**src/rtl/mux_pkg.sv**
```systemverilog
// Shared constants for the datapath word multiplexers.
package mux_pkg;
  localparam int unsigned MUX_SEL_W  = 4;
  localparam int unsigned MUX_NUM_IN = 16;
  localparam int unsigned MUX_WIDTH  = 16;
endpackage

```
**src/rtl/mux4_1.sv**
```systemverilog
// Combinational 4:1 word selector; leaf stage of the 16:1 tree.
module mux4_1 #(
  parameter int unsigned WIDTH = 16
) (
  input  logic [WIDTH-1:0] a,
  input  logic [WIDTH-1:0] b,
  input  logic [WIDTH-1:0] c,
  input  logic [WIDTH-1:0] d,
  input  logic [1:0]       s,
  output logic [WIDTH-1:0] y
);

  always_comb begin
    y = a;
    unique case (s)
      2'd0: y = a;
      2'd1: y = b;
      2'd2: y = c;
      2'd3: y = d;
    endcase
  end

endmodule

```
**src/rtl/mux16_1.sv**
```systemverilog
// Registered 16:1 word multiplexer built as a two-level tree of 4:1 stages.
module mux16_1
  import mux_pkg::*;
#(
  parameter int unsigned WIDTH = MUX_WIDTH
) (
  input  logic                 clk,
  input  logic                 reset,
  input  logic [WIDTH-1:0]     in0,
  input  logic [WIDTH-1:0]     in1,
  input  logic [WIDTH-1:0]     in2,
  input  logic [WIDTH-1:0]     in3,
  input  logic [WIDTH-1:0]     in4,
  input  logic [WIDTH-1:0]     in5,
  input  logic [WIDTH-1:0]     in6,
  input  logic [WIDTH-1:0]     in7,
  input  logic [WIDTH-1:0]     in8,
  input  logic [WIDTH-1:0]     in9,
  input  logic [WIDTH-1:0]     in10,
  input  logic [WIDTH-1:0]     in11,
  input  logic [WIDTH-1:0]     in12,
  input  logic [WIDTH-1:0]     in13,
  input  logic [WIDTH-1:0]     in14,
  input  logic [WIDTH-1:0]     in15,
  input  logic [MUX_SEL_W-1:0] sel,
  output logic [WIDTH-1:0]     out
);

  logic [WIDTH-1:0] mux1_y, mux2_y, mux3_y, mux4_y;
  logic [WIDTH-1:0] out_d;
  logic [WIDTH-1:0] out_q;

  // Level 1: low select bits pick within each group of four inputs.
  mux4_1 #(.WIDTH(WIDTH)) mux1 (
    .a(in0),  .b(in1),  .c(in2),  .d(in3),  .s(sel[1:0]), .y(mux1_y)
  );
  mux4_1 #(.WIDTH(WIDTH)) mux2 (
    .a(in4),  .b(in5),  .c(in6),  .d(in7),  .s(sel[1:0]), .y(mux2_y)
  );
  mux4_1 #(.WIDTH(WIDTH)) mux3 (
    .a(in8),  .b(in9),  .c(in10), .d(in11), .s(sel[1:0]), .y(mux3_y)
  );
  mux4_1 #(.WIDTH(WIDTH)) mux4 (
    .a(in12), .b(in13), .c(in14), .d(in15), .s(sel[1:0]), .y(mux4_y)
  );

  // Level 2: high select bits pick the group.
  mux4_1 #(.WIDTH(WIDTH)) mux_l2 (
    .a(mux1_y), .b(mux2_y), .c(mux3_y), .d(mux4_y), .s(sel[3:2]), .y(out_d)
  );

  always_ff @(posedge clk) begin
    if (reset) out_q <= '0;
    else       out_q <= out_d;
  end

  assign out = out_q;

endmodule

```
**config.mk**
```make
export PLATFORM = asap7
export DESIGN_NAME = mux16_1
export DESIGN_NICKNAME = d
export VERILOG_FILES = /design/src/rtl/mux_pkg.sv /design/src/rtl/mux4_1.sv /design/src/rtl/mux16_1.sv
export SDC_FILE = /design/constraint.sdc
export NUM_CORES = 1
export LEC_CHECK = 0
export ABC_AREA = 1
export BUFFER_PORTS_ARGS = -buffer_cell BUFx2_ASAP7_75t_R
export CORE_ASPECT_RATIO = 1.2
export CORE_UTILIZATION = 51
export CORNER = TC
export CTS_CLUSTER_DIAMETER = 20
export CTS_CLUSTER_SIZE = 25
export DETAILED_ROUTE_END_ITERATION = 10
export GPL_ROUTABILITY_DRIVEN = 0
export HOLD_SLACK_MARGIN = 10.0
export PLACE_DENSITY = 0.94
export SYNTH_ARGS = -nofsm -noshare
export SYNTH_HDL_FRONTEND = slang
export SYNTH_SLANG_ARGS = --single-unit
```
**constraint.sdc**
```tcl
# times in ps, capacitances in fF
create_clock -name clk -period 560 [get_ports clk]
set_input_delay 56 -clock clk [delete_from_list [all_inputs] [get_ports clk]]
set_output_delay 56 -clock clk [all_outputs]
set_load 5 [all_outputs]
```
==> results.md, run 1 <==
* Status: complete, no violations
* Final worst path period need at 332.9 ps
* # clock sinks at 16
* Die height at 14.11 um
* Post-synth cell types at 22
* DR vias at 6149
* Pwr Density at 2341 nW/um^2
* GRT Residual Overflow at 0
* Post-synth net total at 896
* Port-buffer cells at 277
* Clock transition at path regs at 20 ps
* First-pass GRT wire length at 2906 um
* # Post-CTS Setup Buffers at 0
* Hold path depth at 5
* M2 wire length at 589 um
* Root Buffer: BUFx4
* CTS resizes at 0
* Core area at 119.3 sq um
* Critical path type: primary input to register
* Detailed placer's ending HPWL at 1634 um
* Final wirelength at 1893 um
* Crit end category: register
* All-Layer GR Usage at 13.30%
* Least-Margin Pin Slew at 213.8 ps
* Fillers at 647
* Syn_area_per_cell at 0.09833 sq um
* Setup ws final at 227.1 ps
* Max_cap viols at 0
* Worst setup path startpoint: sel[0]
* Fin crit share at 59.44%
* Initial Util at 52.25%
* Clk buf depth at 2
* Lkg Pwr at 59.38 nW
* RSZ-0062 raised after global routing: no
* DRC at 0
* Worst setup path endpoint: out[6]
* Number of core rows at 44
* Fmax at 3004 MHz
* M4 WL post-DR at 226 um
* Max VDD drop at 1.715 mV
* Commonest non-fill, non-tap cell in the layout: BUFx2
* # IOs at 278
* Max_slew headroom at 33.20%
* Initial DRC Count at 128
* Crit-path max FO at 32
* Yosys warnings at 1
* Vias in the first global route at 6246
* Ant. Diodes at 0
* Drt wl/cell at 1.966 um
* Final Hold Fails at 0
* Worst Path Arrival at 369 ps
* Post-Syn Area at 62.34 sq um
* DP Cell Count at 959
* WL M3 at 825 um
* DIE WIDTH at 12.09 um
* Pwr Total at 0.0001904 W
* Ratio of cells with drive above 1 in the final layout at 34.74%
* Post-DRT Antenna Nets at 0
* Area grow syn2layout at 30.47%
* Vias/cell at 6.385
* Hold buffers post-CTS at 0
* Die ar. at 170.7 sq um
* Worst Setup Start Kind: primary input
* WP data required at 596 ps
* Max FFs per register at 16
* Inserted Clock Buffers at 3
* Setup TNS at 0 ps
* Final setup violation count at 0
* Sequential area share after synthesis at 7.484%
* Final Max Tran Viols at 0
* Synth Register Bits at 16
* Worst Hold Class: primary input to register
* Pin count of the biggest net entering global routing at 89
* H-tree depth at 1
* TritonCTS clock tree: done
* Fin cells at 963
* Cell count after synthesis at 634
* Post-layout nets at 1138
* TritonRoute pass-1 iters at 4
* Setup slack after placement at 187.5 ps
* Most frequent cells in the layout: 275 x BUFx2, 154 x NOR2x1, 128 x INVx1
==> worst min-delay path by stage <==
stage,from,slack (ps),end
3_3_place_gp,in13[2],101,out[2]
5_1_grt,in13[10],47,out[10]
2_1_floorplan,reset,80,out[15]
4_1_cts,in13[2],45,out[2]
3_5_place_dp,in13[2],102,out[2]
6_report,in13[1],45,out[1]
==> kinds of logic (layout without fill, tap and decap cells) <==
family	after synthesis	count (layout)	share of synthesized area [%]
simple gates	280	280	44.48
compound gates	160	160	30.68
buf+inv	178	419	17.35
flops	16	16	7.484
==> critical path, cell delays in order <==
cell and delay [ps]:
BUFx3 42, NOR2x2 75, INVx3 80, OAI21x1 25
AOI21x1 20, NOR2x1 21, AOI21x1 13
==> stage by stage <==
| stage | hold WS [ps] | area, sq um | util (%) |
|---|---|---|---|
| 6_report | 45.38 | 81.34 | 68.17 |
| 5_1_grt | 46.73 | 81.34 | 68.17 |
| 4_1_cts | 45.46 | 81.34 | 68.17 |
| 3_5_place_dp | 101.7 | 80.92 | 67.82 |
| 3_3_place_gp | 100.8 | 80.92 | 67.82 |
| 2_1_floorplan | 79.56 | 62.34 | - |
==> report_power, final <==
group	internal (W)	leakage, nW	switching, W	total, W
logic	0.0000540	55.3	0.0000731	0.000127
registers	0.0000378	3.62	0.00000107	0.0000388
clock network	0.0000130	0.495	0.0000115	0.0000244
total	0.000105	59.4	0.0000857	0.000190
==> Yosys cell counts, drive strengths merged <==
cell type / n / area, sq um
NOR3: 34 / 5.453
NAND2: 4 / 0.5249
AOI21: 94 / 10.96
DFFHQN: 16 / 4.666
NOR2: 164 / 14.93
AND3: 64 / 5.599
AOI22: 16 / 2.333
OR3: 14 / 1.225
BUF: 47 / 4.899
INV: 131 / 5.919
OAI21: 50 / 5.832
==> area by class of cell <==
type	count	area, sq um	area share (%)
sequential	16	4.666	5.736
timing repair buffer	284	20.91	25.70
multi-input combinational	440	46.86	57.61
clock buffer	4	0.4228	0.5198
tap	88	2.566	3.155
inverter	131	5.919	7.277
==> layer usage <==
metal  part of all wire [%]  vias up  global-route usage, %
M7                        0        -                      0
M6                        0        0                      0
M5                       13        0                  8.569
M4                       12      200                  4.709
M3                       44      510                  25.18
M2                       31     2946                  26.95
M1                        -     2493                      -
No activity file was read; power rests on OpenSTA's default activity.
==> run 2: changes to the inputs <==
- CORE_UTILIZATION: 51 -> 43
- PLACE_DENSITY: 0.94 -> 0.85
- clock period: 560 -> 300 ps (I/O delays scaled with it)
==> run 2 against run 1 <==
- non-clock buffer count is 12 higher
- design area up 2.1%
- global-route usage down 1.5 points
- first-iteration DRC count down 30%
- final cell count grew 2.0%
- core utilization fell by 9.7 points
- die area up 16%
- via count shrank 0.83%
- combinational power is 91% higher
==> results.md, run 2 (synthesis gave the netlist of run 1 again) <==
* Crit path largest cell delay at 43 ps (-37 ps)
* M4 WL post-DR at 199 um (-12%)
* GRT Residual Overflow at 0 (unchanged)
* Hold wc startpoint: in13[1]
* Initial Util at 43.88% (-8.4 points)
* DRC at 0 (unchanged)
* Lkg Pwr at 61.50 nW (+3.6%)
* Commonest non-fill, non-tap cell in the layout: BUFx2
* # clock sinks at 16 (unchanged)
* Core area at 142.1 sq um (+19%)
* Port-buffer cells at 277 (unchanged)
* WL M3 at 841 um (+1.9%)
* Die ar. at 197.3 sq um (+16%)
* Ratio of cells with drive above 1 in the final layout at 35.55% (+0.81 points)
* Final worst path period need at 232.9 ps
* Fin crit share at 77.65%
* Fmax at 4293 MHz
* Max VDD drop at 3.587 mV (+110%)
* Max_cap viols at 0 (unchanged)
* Status: complete, no violations
* Hold buffers post-CTS at 0 (unchanged)
* Crit-path max FO at 47 (+47%)
* Crit-path leading delay family: buffers and inverters
* Post-DRT Antenna Nets at 0 (unchanged)
* Final setup violation count at 0 (unchanged)
* RSZ-0062 raised after global routing: no
* Vias in the first global route at 6239 (-0.11%)
* DIE WIDTH at 12.99 um (+7.4%)
* Inserted Clock Buffers at 3 (unchanged)
* Final wirelength at 1955 um (+3.3%)
* Worst Hold Class: primary input to register
* Worst Path Arrival at 269 ps (-101 ps)
* Crit end category: register
* # IOs at 278 (unchanged)
* All-Layer GR Usage at 11.76% (-1.5 points)
* DR vias at 6098 (-0.83%)
* Drt wl/cell at 1.991 um (+1.3%)
* Hold endpoint: out[1]
* Clock share of power at 10.6% (-2.2 points)
* Area grow syn2layout at 33.19%
* M2 wire length at 634 um (+7.6%)
* Clk buf depth at 2 (unchanged)
* TritonRoute pass-1 iters at 4 (unchanged)
* Sw Pwr at 0.0001581 W (+85%)
* Least-Margin Pin Slew at 205.0 ps (-8.725 ps)
* Max FFs per register at 16 (unchanged)
* Placed Area at 82.73 sq um (+2.2%)
* Top sig layer: M5
* Most frequent cells in the layout: 275 x BUFx2, 154 x NOR2x1, 128 x INVx1
* Pwr Density at 4233 nW/um^2 (+81%)
* Clock transition at path regs at 19 ps (-2 ps)
* Ant. Diodes at 0 (unchanged)
* Internal at 0.0001934 W (+85%)
* Pin count of the biggest net entering global routing at 59 (-34%)
* Post-route cell area at 83.03 sq um (+2.1%)
* TritonCTS clock tree: done
* Fillers at 827 (+28%)
* Slowest cell on crit path: BUFx4
* Final Hold Fails at 0 (unchanged)
* Die height at 15.19 um (+7.6%)
* Detailed placer's ending HPWL at 1724 um (+5.5%)
* First-pass GRT wire length at 2914 um (+0.28%)
* Critical path type: primary input to register
* Initial DRC Count at 89 (-30%)
* Root Buffer: BUFx4
* Final Max Tran Viols at 0 (unchanged)
* Seq pwr share at 20.6% (+0.2 points)
* WP data required at 336 ps (-261 ps)
* Max_slew headroom at 35.93% (+2.7 points)
* H-tree depth at 1 (unchanged)
* CTS resizes at 0 (unchanged)
* Logic pwr share at 68.9% (+2.1 points)
* CP bufs+invs at 2 (unchanged)
* Post-layout nets at 1150 (+1.1%)
* Hold path depth at 5 (unchanged)
* Crit path cell chain: BUFx4 > BUFx6f > AND3x1 > NOR2x1 > AOI21x1 > NOR2x1 > AOI21x1
* Sw frac at 44.97% (about the same)
* Vias/cell at 6.210 (-2.7%)
* Setup TNS at 0 ps (unchanged)
* Worst Setup Start Kind: primary input
* Number of core rows at 48 (+9.1%)
* # Post-CTS Setup Buffers at 0 (unchanged)
[run 2: cell count changes in the layout (fill, tap and decap cells not counted)]
cell    before  now
BUFx3        7   10
BUFx4f       1    0
BUFx6f       1   10
[run 2: final cells by class]
cell class | instances | area [sq um] | share of cell area (%)
Clock buffer | 3 | 0.3062 | 0.3687
Inverter | 131 | 5.919 | 7.129
Multi-Input combinational cell | 440 | 46.86 | 56.44
Sequential cell | 16 | 4.666 | 5.619
Tap cell | 96 | 2.799 | 3.371
Timing Repair Buffer | 296 | 22.48 | 27.08
[run 2: through the flow]
step	setup slack, ps	cells	total power (W)	util (%)	hold slack [ps]
after floorplan	96.69	634	0.0002381	-	53.56
after global placement	34.27	979	0.0003151	58.23	75.18
after detailed placement	33.01	979	0.0003169	58.23	75.50
after CTS	88.29	982	0.0003526	58.45	20.32
after global routing	63.41	982	0.0003650	58.45	22.83
final	67.06	982	0.0003515	58.45	20.51
[run 2: power groups by stage]
stage | clock network (W) | logic (W) | registers (W)
3_3_place_gp | 0 | 0.000241 | 0.0000745
4_1_cts | 0.0000377 | 0.000243 | 0.0000723
5_1_grt | 0.0000391 | 0.000253 | 0.0000724
3_5_place_dp | 0 | 0.000242 | 0.0000746
2_1_floorplan | 0 | 0.000164 | 0.0000743
6_report | 0.0000372 | 0.000242 | 0.0000722
[run 2: how the worst max path moves through the flow]
stage               startpoint     end  cells past startpoint
finish                  sel[1]  out[1]                      7
global route            sel[1]  out[1]                      7
CTS                     sel[1]  out[1]                      7
detailed placement      sel[1]  out[1]                      7
global placement        sel[1]  out[1]                      7
floorplan               sel[1]  out[1]                      8
[run 2: layer usage]
layer  up-vias  GRT usage [%]
M1        2516              -
M2        2935          23.58
M3         454          21.85
M4         193          3.524
M5           0          8.932
M6           0              0
M7           -              0
==> run 3: changes to the inputs <==
- ABC_AREA: 1 -> 0
- PLACE_DENSITY: 0.85 -> 0.89
- clock period: 300 -> 235 ps (I/O delays scaled with it)
==> run 3 against run 2 <==
- global-route usage increased by 0.98 points
- sequential power increased by 30%
- via count down 15%
- combinational power is 11% higher
- flip-flop and latch count did not move
- non-clock buffer count fell by 5
- synthesized area shrank 28%
- final cell count decreased by 20%
- clock-buffer cell count up 1
- design area fell by 20%
- total power increased by 19%
- core utilization up 6.3 points
- critical path type unchanged
- highest routed layer unchanged
==> results.md, run 3 <==
* Final wirelength at 1627 um (-17%)
* Root Buffer: BUFx4
* RSZ-0062 raised after global routing: no
* Worst Setup Start Kind: primary input
* DRC at 0 (unchanged)
* Placed Area at 66.18 sq um (-20%)
* Commonest non-fill, non-tap cell in the layout: BUFx2
* Detailed placer's ending HPWL at 1400 um (-19%)
* Crit end category: register
* Most frequent cells in the layout: 277 x BUFx2, 144 x AND2x2, 144 x AO21x1
* Area used by multi-input combinational logic at 35.75 sq um (-24%)
* # clock sinks at 16 (unchanged)
* Top post-synthesis cells by area: AND2x2 28%, AO21x1 28%, AO221x1 10%
* Status: complete, no violations
* Fin crit share at 85.50%
* Die ar. at 149.3 sq um (-24%)
* Worst Hold Class: primary input to register
* Fillers at 603 (-27%)
* Internal at 0.0002876 W (+49%)
* CTS resizes at 0 (unchanged)
* Ratio of cells with drive above 1 in the final layout at 67.00% (+31 points)
* Sequential area share after synthesis at 10.41% (+2.9 points)
* Lkg Pwr at 58.96 nW (-4.1%)
* WL M3 at 715 um (-15%)
* Inserted Clock Buffers at 3 (unchanged)
* Post-DRT Antenna Nets at 0 (unchanged)
* Die height at 13.19 um (-13%)
* Final worst path period need at 200.9 ps
* M2 wire length at 491 um (-23%)
* Max_cap viols at 0 (unchanged)
* Post-synthesis async set-or-reset flop share at 0% (unchanged)
* Clock share of power at 13.5% (+2.9 points)
* Setup slack after placement at -7.110 ps (-40.12 ps)
* All-Layer GR Usage at 12.73% (+0.98 points)
* Cell count after synthesis at 452 (-29%)
* Max FFs per register at 16 (unchanged)
* Vias/cell at 6.575 (+5.9%)
* Least-Margin Pin Slew at 100.1 ps (-105.0 ps)
* Sw Pwr at 0.0001310 W (-17%)
* GRT Residual Overflow at 0 (unchanged)
* Max VDD drop at 2.438 mV (-32%)
* Post-layout nets at 969 (-16%)
* TritonCTS clock tree: done
* # Post-CTS Setup Buffers at 0 (unchanged)
* Largest area contributor in the netlist: AND2x2
* Synth Register Bits at 16 (unchanged)
* Clock transition at path regs at 19 ps (about the same)
* # IOs at 278 (unchanged)
* Clk buf depth at 2 (unchanged)
* Port-buffer cells at 277 (unchanged)
* Number of core rows at 41 (-15%)
* TritonRoute pass-1 iters at 4 (unchanged)
* DP Cell Count at 784 (-20%)
* Fin cells at 788 (-20%)
* WP data required at 281 ps (-55 ps)
* M4 WL post-DR at 246 um (+24%)
* Crit-path max FO at 64 (+36%)
* Pwr Density at 6286 nW/um^2 (+48%)
* Area grow syn2layout at 48.55%
* Vias in the first global route at 5418 (-13%)
* DIE WIDTH at 11.32 um (-13%)
* Post-route cell area at 66.60 sq um (-20%)
* Syn_area_per_cell at 0.09919 sq um (+0.87%)
* Ant. Diodes at 0 (unchanged)
* Post-synth cell types at 14 (-36%)
* Sequential cell area at 4.666 sq um (unchanged)
* Pin count of the biggest net entering global routing at 65 (+10%)
* Worst Path Arrival at 247 ps (-22 ps)
* Top cells by count, synth: 144 x AND2x2, 144 x AO21x1, 32 x AO221x1, 27 x BUFx2, 20 x INVx1
* Logic pwr share at 64.0% (-4.9 points)
* Initial DRC Count at 182 (+100%)
* DR vias at 5181 (-15%)
* Yosys warnings at 1 (unchanged)
* Initial Util at 43.61% (-0.28 points)
* H-tree depth at 1 (unchanged)
* Drt wl/cell at 2.065 um (+3.7%)
* First-pass GRT wire length at 2473 um (-15%)
* WHS at 36.67 ps (+16.16 ps)
* Seq pwr share at 22.5% (+1.9 points)
* Final Hold Fails at 0 (unchanged)
* Critical path type: primary input to register
* Top sig layer: M5
* Setup ws final at 34.08 ps (-32.97 ps)
* Fmax at 4977 MHz
* Final Max Tran Viols at 0 (unchanged)
* Post-Syn Area at 44.83 sq um (-28%)
* Max_slew headroom at 68.73% (+33 points)
* Sw frac at 31.29% (-14 points)
* Final setup violation count at 0 (unchanged)
* Post-synth top flop: DFFHQNx1
* Synth top area share at 28.10% (+6.5 points)
* Post-synth net total at 714 (-20%)
* Hold buffers post-CTS at 0 (unchanged)
* Core area at 102.8 sq um (-28%)
[run 3: changes by cell type after synthesis, sizes merged, moves of 34 or more]
cell / delta
AND2: +144
AND3: -58
AO21: +144
AOI21: -94
INV: -110
NOR2: -164
NOR3: -34
OAI21: -50
[run 3: area by class of cell]
type,instances,share of cell area (%)
clock buffers,4,0.6349
well taps,82,3.590
repair buffers,291,33.65
inverters,21,1.445
multi-input cells,374,53.68
flip-flops and latches,16,7.005
[run 3: power by group through the flow]
stage | combinational, W | clock (W) | sequential [W]
6_report | 0.000268 | 0.0000564 | 0.0000941
5_1_grt | 0.000280 | 0.0000596 | 0.0000943
4_1_cts | 0.000269 | 0.0000567 | 0.0000942
3_5_place_dp | 0.000268 | 0 | 0.0000972
3_3_place_gp | 0.000265 | 0 | 0.0000971
2_1_floorplan | 0.000170 | 0 | 0.0000969
[run 3: per-layer routing]
layer | vias up | global-route usage [%]
M1 | 2111 | -
M2 | 2484 | 24.56
M3 | 436 | 24.30
M4 | 150 | 6.179
M5 | 0 | 7.847
M6 | 0 | 0
M7 | - | 0
[run 3: stage by stage]
stage / util [%] / setup TNS (ps) / total power [W]
after floorplan: - / 0 / 0.0002664
after global placement: 64.36 / -5.459 / 0.0003620
after detailed placement: 64.36 / -15.91 / 0.0003651
after CTS: 64.78 / 0 / 0.0004194
after global routing: 64.78 / 0 / 0.0004334
final: 64.78 / 0 / 0.0004187
[run 3: worst max-delay path, stage by stage]
cell and delay (ps):
BUFx2 24, INVx3 14, BUFx10 31, AO21x1 38, AO22x1 25, AO221x1 32
AO221x1 29
[run 3: cell families after synthesis]
kind of cell / synth area share [%]
compound gates: 47.35
simple gates: 32.39
buf+inv: 9.854
flops: 10.41
[run 3: final timing paths]
path	start	to	slack, ps	cells past startpoint
setup / recovery	sel[1]	out[5]	34	7
hold / removal	in13[6]	out[6]	37	4
